==> config.mk <==
export PLATFORM = ihp-sg13g2
export DESIGN_NAME = burst_grant_responder
export DESIGN_NICKNAME = d
export VERILOG_FILES = /design/src/rtl/burst_grant_responder.sv
export SDC_FILE = /design/constraint.sdc
export NUM_CORES = 1
export LEC_CHECK = 0
export ABC_AREA = 1
export BUFFER_PORTS_ARGS = -buffer_cell sg13g2_buf_2
export CAP_MARGIN = 20
export CORE_MARGIN = 20
export CORE_UTILIZATION = 55
export CTS_BUF_LIST = sg13g2_buf_8
export DETAILED_ROUTE_END_ITERATION = 12
export PLACE_DENSITY = 0.87
export SETUP_SLACK_MARGIN = 0.05
export SYNTH_ARGS = -nofsm -noshare
export SYNTH_HDL_FRONTEND = slang
export SYNTH_SLANG_ARGS = --single-unit
==> constraint.sdc <==
create_clock -name clk -period 1.4 [get_ports clk]
set_input_delay 0.14 -clock clk [delete_from_list [all_inputs] [get_ports clk]]
set_output_delay 0.14 -clock clk [all_outputs]
set_load 0.02 [all_outputs]
==> src/rtl/burst_grant_responder.sv <==
// burst_grant_responder
// On a held request, emit GRANT_COUNT single-cycle grant pulses spaced GAP
// idle cycles apart. One cycle after the last grant, check that the requester
// has let go of req. Report the outcome as a one-cycle done, proto_err or
// abort pulse. err_cnt is a saturating tally of the error pulses.
module burst_grant_responder #(
    parameter int GRANT_COUNT = 3,
    parameter int GAP         = 1
) (
    input  logic       clk,
    input  logic       rst,
    input  logic       req,
    output logic       grant,
    output logic       busy,
    output logic       done,
    output logic       proto_err,
    output logic       abort,
    output logic [7:0] err_cnt
);

    typedef enum logic [2:0] {
        IDLE,
        GAP_WAIT,
        GRANT,
        CHECK,
        REPORT
    } state_t;

    localparam logic [3:0] GAP_L = 4'(GAP);
    localparam logic [3:0] GC_L  = 4'(GRANT_COUNT);

    state_t     r_state;
    logic [3:0] r_gap;
    logic [3:0] r_gcnt;
    logic       r_grant;
    logic       r_busy;
    logic       r_done;
    logic       r_perr;
    logic       r_abort;
    logic [7:0] r_err_cnt;

    state_t     w_state_nxt;
    logic [3:0] w_gap_nxt;
    logic [3:0] w_gcnt_nxt;
    logic       w_grant_nxt;
    logic       w_busy_nxt;
    logic       w_done_nxt;
    logic       w_perr_nxt;
    logic       w_abort_nxt;
    logic [3:0] w_gap_dec;
    logic [3:0] w_gcnt_inc;

    assign w_gap_dec  = r_gap - 4'd1;
    assign w_gcnt_inc = r_gcnt + 4'd1;

    // The state and every output are registered. Each output flop therefore
    // shows, during a cycle, what the FSM decided on the preceding edge.
    //
    // REPORT is the cycle in which the outcome pulse is visible. It accepts a
    // new request exactly like IDLE, so that a requester that never dropped req
    // restarts on the very edge that sees the proto_err pulse.
    //
    // The gap counter is decremented and tested in the same cycle. The FSM
    // therefore steps into GRANT on the edge where the counter reaches zero.
    // The grant is then sampled (GAP+1) edges after the previous event.

    // Next-state and next-output decode
    always_comb begin
        w_state_nxt = r_state;
        w_gap_nxt   = r_gap;
        w_gcnt_nxt  = r_gcnt;
        w_grant_nxt = 1'b0;
        w_done_nxt  = 1'b0;
        w_perr_nxt  = 1'b0;
        w_abort_nxt = 1'b0;
        case (r_state)
            IDLE, REPORT: begin
                w_gcnt_nxt = 4'd0;
                if (req) begin
                    w_gap_nxt = GAP_L;
                    if (GAP_L == 4'd0) begin
                        w_state_nxt = GRANT;
                        w_grant_nxt = 1'b1;
                    end else begin
                        w_state_nxt = GAP_WAIT;
                    end
                end else begin
                    w_state_nxt = IDLE;
                end
            end
            GAP_WAIT: begin
                if (!req) begin
                    // Requester gave up before its last grant.
                    w_state_nxt = REPORT;
                    w_abort_nxt = 1'b1;
                    w_gcnt_nxt  = 4'd0;
                end else begin
                    w_gap_nxt = w_gap_dec;
                    if (w_gap_dec == 4'd0) begin
                        w_state_nxt = GRANT;
                        w_grant_nxt = 1'b1;
                    end
                end
            end
            GRANT: begin
                w_gcnt_nxt = w_gcnt_inc;
                if (w_gcnt_inc == GC_L) begin
                    // Last grant: req on this edge is don't-care.
                    w_state_nxt = CHECK;
                end else if (!req) begin
                    w_state_nxt = REPORT;
                    w_abort_nxt = 1'b1;
                    w_gcnt_nxt  = 4'd0;
                end else begin
                    w_gap_nxt = GAP_L;
                    if (GAP_L == 4'd0) begin
                        w_state_nxt = GRANT;
                        w_grant_nxt = 1'b1;
                    end else begin
                        w_state_nxt = GAP_WAIT;
                    end
                end
            end
            CHECK: begin
                w_state_nxt = REPORT;
                w_gcnt_nxt  = 4'd0;
                if (req) begin
                    w_perr_nxt = 1'b1;
                end else begin
                    w_done_nxt = 1'b1;
                end
            end
            default: begin
                w_state_nxt = IDLE;
                w_gcnt_nxt  = 4'd0;
            end
        endcase
        w_busy_nxt = (w_state_nxt == GAP_WAIT) || (w_state_nxt == GRANT) ||
                     (w_state_nxt == CHECK);
    end

    // State, counters and output flops
    always_ff @(posedge clk) begin
        if (rst) begin
            r_state <= IDLE;
            r_gap   <= 4'd0;
            r_gcnt  <= 4'd0;
            r_grant <= 1'b0;
            r_busy  <= 1'b0;
            r_done  <= 1'b0;
            r_perr  <= 1'b0;
            r_abort <= 1'b0;
        end else begin
            r_state <= w_state_nxt;
            r_gap   <= w_gap_nxt;
            r_gcnt  <= w_gcnt_nxt;
            r_grant <= w_grant_nxt;
            r_busy  <= w_busy_nxt;
            r_done  <= w_done_nxt;
            r_perr  <= w_perr_nxt;
            r_abort <= w_abort_nxt;
        end
    end

    // Saturating error tally. It steps on the same edge that raises the
    // error pulse.
    always_ff @(posedge clk) begin
        if (rst) begin
            r_err_cnt <= 8'd0;
        end else if ((w_perr_nxt || w_abort_nxt) && (r_err_cnt != 8'hFF)) begin
            r_err_cnt <= r_err_cnt + 8'd1;
        end
    end

    assign grant     = r_grant;
    assign busy      = r_busy;
    assign done      = r_done;
    assign proto_err = r_perr;
    assign abort     = r_abort;
    assign err_cnt   = r_err_cnt;

endmodule

==> metrics.txt, run 1 <==
crit start category=register; Routed Antenna Nets=0; Die Span X=104 um; Min-Delay Startpoint=rst; Yosys top cell area share=52.4%; Sw Pwr=0.222 mW; footprint of the multi-input gates=913 sq um; TritonCTS Buffers=5; maximum vdd drop=10.3 mV; reg2reg path depth=7; Achievable Freq=839 MHz; final hold violation count=0; commonest cells in the netlist=dfrbpq_1, nand2_1, inv_1, a21oi_1, nor2_1; WHS Path Cells=2; Warnings, synthesis=1; FILL cells=185; Worst Path Arrival=1.21 ns; r2r startpoint=err_cnt[0]; total track usage=4.92%; Switching Fraction=15.1%; Max-slew headroom=91.1%; power per cell area=549 mW/mm^2; setup TNS=0 ns; worst hold endpoint=r_state[0]; Int Pwr=1.25 mW; DIE AREA=0.0108 sq mm; synth-to-layout area growth=19.3%; hpwl dp=2.81 mm; delay-heaviest family, CP=simple AND/OR/NAND/NOR gates; final worst slack=0.208 ns; CTS Sinks=24; DRC Markers=0; max-fanout violation count=0; GRT overflow=0; # nets final=195; initial core utilization=58.5%; core area=0.00383 sq mm; # H-tree levels=2; first-pass GRT wire length=5.78 mm; Clock transition at path regs=0.03 ns; share of cells above drive strength 1=16.8%; post-synthesis cell type count=24; I/O pin count=16; Setup violations, final=0; largest net degree at the start of global routing=9; CTS Root Buffer Type=buf_8; Reg power frac=65.7%; Main synth FF type=dfrbpq_1; Avg Cell Area, Syn=15.7 sq um; largest buffer count on any clock path=2; CP bufs+invs=1; Crit path largest cell delay=0.24 ns; Setup Skew=0.00273 ns; Detailed Routing Iterations Pass 1=4; critical path peak fanout=7; worst skew pair latency=0.14 ns; most frequent cell after synthesis=dfrbpq_1; outcome=finished, final reports clean; Ant. Diodes=0; PortBufs=15; hold crit path type=primary input to register; Critical Path, Cell by Cell=nand3_1 > nor3_2 > nand4_1 > buf_1 > nand3_1 > nand2_1 > nor2_1; Via Count=1064; pre-CTS setup slack=0.137 ns; max cap viols=0; Slowest cell on crit path=dfrbpq_1; Via density=5.60; Pwr Total=1.47 mW; CP Data Required Time=1.42 ns; n_taps=0; DRT Wirelength=3.62 mm; Seq/Total Area, Yosys=52.4%; most used cell along the critical path=nand3_1; routability cong.=0.479; Slew @ Worst Pin=0.222 ns; FF+latch area=0.00118 sq mm; TritonCTS clock tree=done; initial antenna violation count=0; Final Cycle Share=85.1%; crit end category=register; RSZ-0062 raised after global routing=false; area leader, netlist=dfrbpq_1; vias in the first global route=945; top post-synthesis cells by area=dfrbpq_1, nand2_1, a21oi_1; max-slew violation count=0; clock power share=28.7%; RR Endpoint=err_cnt[1]; synthesized instance count=143; Logic pwr share=5.6%; Die Ht=104 um; Leakage=85.8 nW; register bit total from synthesis=24; Rows=16; Starting DRT DRC Count=64; final critical-path required period=1.19 ns; Setup CP Type=register to register; r2r setup slk=0.21 ns; synthesized area=0.00224 sq mm; wire length per cell=19.1 um
==> worst reg2reg max path, stage by stage (launching register included) <==
cell	delay (ns)
dfrbpq_1	0.24
nand3_1	0.17
nor3_2	0.15
nand4_1	0.17
buf_1	0.16
nand3_1	0.06
nand2_1	0.05
nor2_1	0.06
==> metal layers <==
layer,vias up,routed length [um],global-route usage (%)
Metal5,-,2,0
Metal4,2,238,0.228
Metal3,52,1350,6.22
Metal2,450,2040,14.4
Metal1,560,-,-
==> kinds of logic (layout without fill, tap and decap cells) <==
logic type | after synthesis | count (layout) | synth area share [%]
AND/OR/NAND/NOR | 64 | 64 | 23.9
AO/OA/AOI/OAI | 25 | 25 | 12.1
flip-flops | 24 | 24 | 52.4
buffers and inverters | 22 | 46 | 6.72
XOR/XNOR | 7 | 7 | 4.53
other | 1 | 24 | 0.324
==> cells in the final DEF (no fill, tap or decap), types with 2 or more instances in the layout <==
cell / netlist / layout
dfrbpq_1: 24 / 24
tiehi: 1 / 24
nand2_1: 23 / 22
inv_1: 18 / 18
buf_2: 0 / 16
a21oi_1: 14 / 14
nor2_1: 13 / 13
nand3_1: 12 / 12
buf_1: 2 / 7
a21oi_2: 6 / 6
nor3_1: 5 / 5
buf_8: 1 / 5
xnor2_1: 4 / 4
nand2_2: 2 / 3
xor2_1: 3 / 3
nor2b_1: 3 / 3
nor3_2: 2 / 2
o21ai_1: 2 / 2
nand2b_1: 2 / 2
==> through the flow <==
step	std cells	cell area [sq um]	util (%)	hold slack (ns)
after CTS	186	2640	68.9	0.169
after global routing	190	2670	69.8	0.176
final	190	2670	69.8	0.177
after floorplan	166	2410	-	0.199
after global placement	181	2520	65.8	0.288
after detailed placement	181	2520	65.8	0.302
==> area by class of cell <==
class | instances | share of cell area, %
tie cells | 24 | 6.51
multi-input cells | 96 | 34.1
repair buffers | 23 | 7.33
flip-flops and latches | 24 | 44.0
inverters | 18 | 3.66
clock buffers | 5 | 4.41
==> power by group through the flow <==
stage | combinational (mW) | clock (mW) | sequential (mW)
detailed placement | 0.0797 | 0 | 0.972
CTS | 0.0802 | 0.431 | 0.964
global route | 0.0928 | 0.456 | 0.965
floorplan | 0.0591 | 0 | 0.973
finish | 0.0827 | 0.421 | 0.964
global placement | 0.0766 | 0 | 0.971
==> registers in the layout (all words and copies together), names as in the netlist <==
name / cells
done: 1
r_gcnt: 4
grant: 1
proto_err: 1
busy: 1
abort: 1
err_cnt: 8
r_state: 3
r_gap: 4
==> worst max-delay path by stage <==
stage	from	to	slack, ns	cells past startpoint
finish	err_cnt[0]	err_cnt[1]	0.21	7
CTS	err_cnt[0]	err_cnt[1]	0.10	7
global route	err_cnt[0]	err_cnt[1]	0.05	7
detailed placement	err_cnt[0]	err_cnt[1]	0.14	7
global placement	err_cnt[0]	err_cnt[1]	0.18	7
floorplan	err_cnt[0]	err_cnt[5]	0.30	7
==> what timing repair did <==
action | in CTS | in global routing
hold buffers | 0 | 0
resized for setup | 0 | 2
setup endpoints to repair | 0 | 7
setup buffers | 0 | 4
Note: power is estimated with default switching activity, not from simulation.
==> inputs of run 2 (changes only) <==
ABC_AREA = default   (was 1)
CTS_BUF_LIST = sg13g2_buf_4   (was sg13g2_buf_8)
PLACE_DENSITY = 0.86   (was 0.87)
==> run 2 against run 1 <==
Against the previous run:
- worst hold slack got worse by 0.013 ns
- design area up 2.2%
- clock skew is 0.0031 ns higher
- worst setup slack lost 0.027 ns
- sequential power is 2% lower
- via count increased by 3.0%
- utilization fell by 1.0 points
- maximum frequency shrank 2.2%
- count of clock-buffer cells in the layout stayed put
- critical path type unchanged
- highest routed layer is now Metal4
==> metrics.txt, run 2 <==
DRC Markers=0 (unchanged); final hold violation count=0 (unchanged); Reg power frac=73.3% (was 65.7%); Avg Cell Area, Syn=16.3 sq um (was 15.7 sq um); I/O pin count=16 (unchanged); Switching Fraction=15.2% (was 15.1%); commonest cells in the netlist=dfrbpq_1, a21oi_1, nor2_1, nand2_1, o21ai_1 (was dfrbpq_1, nand2_1, inv_1, a21oi_1, nor2_1); synthesized area=0.00240 sq mm (was 0.00224 sq mm); Max-slew headroom=91.9% (was 91.1%); largest net degree at the start of global routing=9 (unchanged); CP Data Required Time=1.48 ns (was 1.42 ns); Sw Pwr=0.197 mW (was 0.222 mW); DRT Wirelength=3.77 mm (was 3.62 mm); area leader, netlist=dfrbpq_1 (unchanged); Hold WS=0.163 ns (was 0.177 ns); # nets final=197 (was 195); Warnings, synthesis=1 (unchanged); final instance area=0.00273 sq mm (was 0.00267 sq mm); crit start category=register (unchanged); GRT overflow=0 (unchanged); post_cts resized=0 (unchanged); delay-heaviest family, CP=simple AND/OR/NAND/NOR gates (unchanged); Seq/Total Area, Yosys=49.1% (was 52.4%); Crit path largest cell delay=0.26 ns (was 0.24 ns); PortBufs=15 (unchanged); Setup Skew=0.00582 ns (was 0.00273 ns); Rows=16 (unchanged); most frequent cells in the layout=dfrbpq_1, tiehi, a21oi_1, buf_2, nor2_1 (was dfrbpq_1, tiehi, nand2_1); Via Count=1096 (was 1064); Detailed Routing Iterations Pass 1=4 (unchanged); CTS Root Buffer Type=buf_4 (was buf_8); core area=0.00398 sq mm (was 0.00383 sq mm); Setup violations, final=0 (unchanged); routability cong.=0.468 (was 0.479); TritonCTS clock tree=done (unchanged); Die Span X=106 um (was 104 um); max cap viols=0 (unchanged); Pwr Total=1.29 mW (was 1.47 mW); Clock transition at path regs=0.05 ns (was 0.03 ns); post-synthesis cell type count=34 (was 24); share of cells above drive strength 1=15.1% (was 16.8%); max-slew violation count=0 (unchanged); Int Pwr=1.10 mW (was 1.25 mW); power per cell area=474 mW/mm^2 (was 549 mW/mm^2); # H-tree levels=2 (unchanged); Slew @ Worst Pin=0.203 ns (was 0.222 ns); setup TNS=0 ns (unchanged); Critical Path, Cell by Cell=nand2b_2 > nor3_1 > a22oi_1 > buf_1 > nor3_2 > mux2_1 (was nand3_1 > nor3_2 > nand4_1 > buf_1 > nand3_1 > nand2_1 > nor2_1); initial core utilization=60.2% (was 58.5%); postcts setup bufs=0 (unchanged); placed cell area=0.00266 sq mm (was 0.00252 sq mm); RSZ-0062 raised after global routing=false (unchanged); vias in the first global route=1047 (was 945); CP bufs+invs=1 (unchanged); largest buffer count on any clock path=2 (unchanged); Achievable Freq=821 MHz (was 839 MHz); Hold Buf Count CTS=0 (unchanged); hold crit path type=primary input to register (unchanged); number of flip-flops in the largest register=8 (unchanged); initial antenna violation count=0 (unchanged); Slowest cell on crit path=dfrbpq_1 (unchanged); Final Core Density=68.8% (was 69.8%); Ant. Diodes=0 (unchanged); total track usage=4.94% (was 4.92%); maximum vdd drop=4.54 mV (was 10.3 mV); worst skew pair latency=0.19 ns (was 0.14 ns); hpwl dp=3.01 mm (was 2.81 mm); crit end category=register (unchanged); Main synth FF type=dfrbpq_1 (unchanged); Worst Path Arrival=1.30 ns (was 1.21 ns); DIE AREA=0.0112 sq mm (was 0.0108 sq mm); synthesized instance count=147 (was 143); clock power share=20.8% (was 28.7%); Final Cycle Share=87.0% (was 85.1%); final critical-path required period=1.22 ns (was 1.19 ns); top post-synthesis cells by area=dfrbpq_1, a21oi_1, o21ai_1 (was dfrbpq_1, nand2_1, a21oi_1); CTS Sinks=24 (unchanged); Yosys top cell area share=49.1% (was 52.4%); footprint of the multi-input gates=0.00107 sq mm (was 913 sq um); Starting DRT DRC Count=72 (was 64); critical path peak fanout=8 (was 7); Setup CP Type=register to register (unchanged); Die Ht=106 um (was 104 um); n_taps=0 (unchanged); FF+latch area=0.00118 sq mm (unchanged); Logic pwr share=5.9% (was 5.6%); outcome=finished, final reports clean (unchanged); first-pass GRT wire length=6.06 mm (was 5.78 mm); max-fanout violation count=0 (unchanged); synth-to-layout area growth=14.2% (was 19.3%); Via density=5.71 (was 5.60); register bit total from synthesis=24 (unchanged); most frequent cell after synthesis=dfrbpq_1 (unchanged); Routed Antenna Nets=0 (unchanged); TritonCTS Buffers=5 (unchanged); FILL cells=204 (was 185); wire length per cell=19.6 um (was 19.1 um); Leakage=87.5 nW (was 85.8 nW)
## run 2: routing by layer
metal	wire length, um	GRT usage [%]	share of wire (%)	vias up
Metal1	-	-	-	592
Metal2	2060	13.7	55	463
Metal3	1540	6.98	41	41
Metal4	168	0	4.5	0
Metal5	0	0	0	-
## run 2: worst paths after layout
check             startpoint          to  slack, ns  cells past startpoint
hold / removal           req   r_gcnt[2]       0.16                      3
setup / recovery  r_state[1]  err_cnt[2]       0.18                      6
setup reg to reg  r_state[1]  err_cnt[2]       0.18                      6
hold reg to reg   err_cnt[7]  err_cnt[7]       0.33                      2
## run 2: worst min-delay path: cells and delay by family
kind                   cells  cell delay [ns]
buffers and inverters      1             0.09
and+or+nand+nor            2             0.09
## run 2: logic make-up after synthesis
| logic type | Yosys count | synth area share, % |
|---|---|---|
| other | 1 | 0.303 |
| flip-flops | 24 | 49.1 |
| multiplexers | 4 | 3.03 |
| buffers and inverters | 14 | 5.83 |
| AND/OR/NAND/NOR | 70 | 27.5 |
| XOR/XNOR | 3 | 1.82 |
| AO/OA/AOI/OAI | 31 | 12.4 |
## run 2: final cells by class
type | count | share of cell area (%)
tie cells | 24 | 6.37
clock buffers | 5 | 2.65
inverters | 7 | 1.39
flip-flops and latches | 24 | 43.0
multi-input cells | 108 | 39.2
repair buffers | 24 | 7.37
## run 2: per-stage QoR
| step | cells | worst slack [ns] |
|---|---|---|
| 2_1_floorplan | 170 | 0.421 |
| 3_3_place_gp | 187 | 0.241 |
| 3_5_place_dp | 187 | 0.193 |
| 4_1_cts | 192 | 0.180 |
| 5_1_grt | 192 | 0.0917 |
| 6_report | 192 | 0.182 |
## run 2: power by group through the flow
| stage | clock network, mW | logic [mW] | registers (mW) |
|---|---|---|---|
| after floorplan | 0 | 0.0593 | 0.961 |
| after global placement | 0 | 0.0704 | 0.960 |
| after detailed placement | 0 | 0.0738 | 0.961 |
| after CTS | 0.273 | 0.0740 | 0.949 |
| after global routing | 0.299 | 0.0848 | 0.949 |
| final | 0.270 | 0.0758 | 0.949 |
==> inputs of run 3 (changes only) <==
CAP_MARGIN = default   (was 20)
REMOVE_ABC_BUFFERS = 1   (was default)
==> run 3 against run 2 <==
Against the previous run:
- via count up 1.6%
- clock power up 2%
- largest cell class unchanged
- worst hold slack better by 0.0026 ns
- combinational power down 1%
- non-clock buffer count unchanged
==> metrics.txt, run 3 (synthesized netlist as in run 2, its figures left out) <==
postcts setup bufs=0 (unchanged); Slew @ Worst Pin=0.212 ns (was 0.203 ns); wire length per cell=20.8 um (was 19.6 um); Detailed Routing Iterations Pass 1=4 (unchanged); TritonCTS Buffers=5 (unchanged); Achievable Freq=851 MHz (was 821 MHz); Ant. Diodes=0 (unchanged); Setup CP Type=register to register (unchanged); Hold Buf Count CTS=0 (unchanged); maximum vdd drop=5.02 mV (was 4.54 mV); total track usage=5.47% (was 4.94%); Clock transition at path regs=0.05 ns (about the same); setup TNS=0 ns (unchanged); final critical-path required period=1.18 ns (was 1.22 ns); # H-tree levels=2 (unchanged); # nets final=197 (unchanged); Metal4 Use GR=0.398% (was 0%); Via Count=1113 (was 1096); hold crit path type=primary input to register (unchanged); core area=0.00398 sq mm (unchanged); most frequent cells in the layout=dfrbpq_1, tiehi, a21oi_1, buf_2, nor2_1 (unchanged); Crit path largest cell delay=0.23 ns (was 0.26 ns); Die Span X=106 um (unchanged); TritonCTS clock tree=done (unchanged); Routed Antenna Nets=0 (unchanged); DRC Markers=0 (unchanged); max-fanout violation count=0 (unchanged); CTS Root Buffer Type=buf_4 (unchanged); Die Ht=106 um (unchanged); largest buffer count on any clock path=2 (unchanged); CP Data Required Time=1.48 ns (about the same); Critical Path, Cell by Cell=nand2b_2 > nor3_1 > a22oi_1 > buf_1 > nor3_2 > mux2_1 (unchanged); first-pass GRT wire length=6.57 mm (was 6.06 mm); Rows=16 (unchanged); Final Core Density=68.8% (unchanged); critical path peak fanout=7 (was 8); DRT Wirelength=4.00 mm (was 3.77 mm); number of flip-flops in the largest register=8 (unchanged); Metal3 Use GR=7.80% (was 6.98%); Hold WS=0.166 ns (was 0.163 ns); Worst Path Arrival=1.25 ns (was 1.30 ns); Max-slew headroom=91.5% (was 91.9%); CP bufs+invs=1 (unchanged); crit start category=register (unchanged); outcome=finished, final reports clean (unchanged); initial antenna violation count=0 (unchanged); synth-to-layout area growth=14.2% (unchanged); share of cells above drive strength 1=15.1% (unchanged); final hold violation count=0 (unchanged); Setup violations, final=0 (unchanged); routability cong.=0.453 (was 0.468); Slowest cell on crit path=dfrbpq_1 (unchanged); Starting DRT DRC Count=129 (was 72); hpwl dp=3.10 mm (was 3.01 mm); n_taps=0 (unchanged); CTS Sinks=24 (unchanged); FILL cells=201 (was 204); Leakage=88.3 nW (was 87.5 nW); crit end category=register (unchanged); max cap viols=0 (unchanged); power per cell area=475 mW/mm^2 (was 474 mW/mm^2); Setup Skew=0.00417 ns (was 0.00582 ns); RSZ-0062 raised after global routing=false (unchanged); max-slew violation count=0 (unchanged); largest net degree at the start of global routing=9 (unchanged); placed cell area=0.00266 sq mm (unchanged); busiest grt layer=Metal2 (unchanged); Metal2 Usage GRT=14.6% (was 13.7%); Final Cycle Share=83.9% (was 87.0%); Via density=5.80 (was 5.71); vias in the first global route=1076 (was 1047); final instance area=0.00273 sq mm (unchanged); I/O pin count=16 (unchanged); post_cts resized=0 (unchanged); DIE AREA=0.0112 sq mm (unchanged); GRT overflow=0 (unchanged); delay-heaviest family, CP=simple AND/OR/NAND/NOR gates (unchanged); PortBufs=15 (unchanged); worst skew pair latency=0.19 ns (about the same); initial core utilization=60.2% (unchanged)
==> run 3: cell counts in the layout (fill, tap and decap cells not counted) <==
Identical to the previous run, type by type.
==> run 3: worst paths after layout <==
kind | start | end | slack (ns) | depth (start not counted)
hold reg to reg | r_gap[2] | r_gap[2] | 0.33 | 2
setup reg to reg | r_state[0] | err_cnt[6] | 0.22 | 6
setup / recovery | r_state[0] | err_cnt[6] | 0.22 | 6
hold / removal | req | r_gcnt[3] | 0.17 | 3
==> run 3: stage by stage <==
stage               worst slack, ns  total power, mW  cells
floorplan                     0.263             1.01    163
global placement              0.328             1.03    187
detailed placement            0.278             1.03    187
CTS                           0.244             1.31    192
global route                  0.129             1.35    192
finish                        0.225             1.30    192
==> run 3: power breakdown <==
part | total (mW) | internal (mW) | switching [mW]
combinational | 0.0749 | 0.0254 | 0.0495
clock | 0.276 | 0.132 | 0.144
sequential | 0.949 | 0.940 | 0.00881
total | 1.30 | 1.10 | 0.202
==> run 3: cell type report <==
type | count | area (sq um) | share of cell area (%)
flip-flops and latches | 24 | 1180 | 43.0
multi-input cells | 108 | 1070 | 39.2
repair buffers | 24 | 201 | 7.37
tie cells | 24 | 174 | 6.37
clock buffers | 5 | 72.6 | 2.65
inverters | 7 | 38.1 | 1.39
==> run 3: layer usage <==
layer   up-vias  wire [um]
Metal1      592          -
Metal2      480       2210
Metal5        -          0
Metal4        0        221
Metal3       41       1560
==> run 3: tightest hold or removal path, delay by kind of cell <==
kind / cells / cell delay [ns]
and+or+nand+nor: 2 / 0.10
buffers and inverters: 1 / 0.09
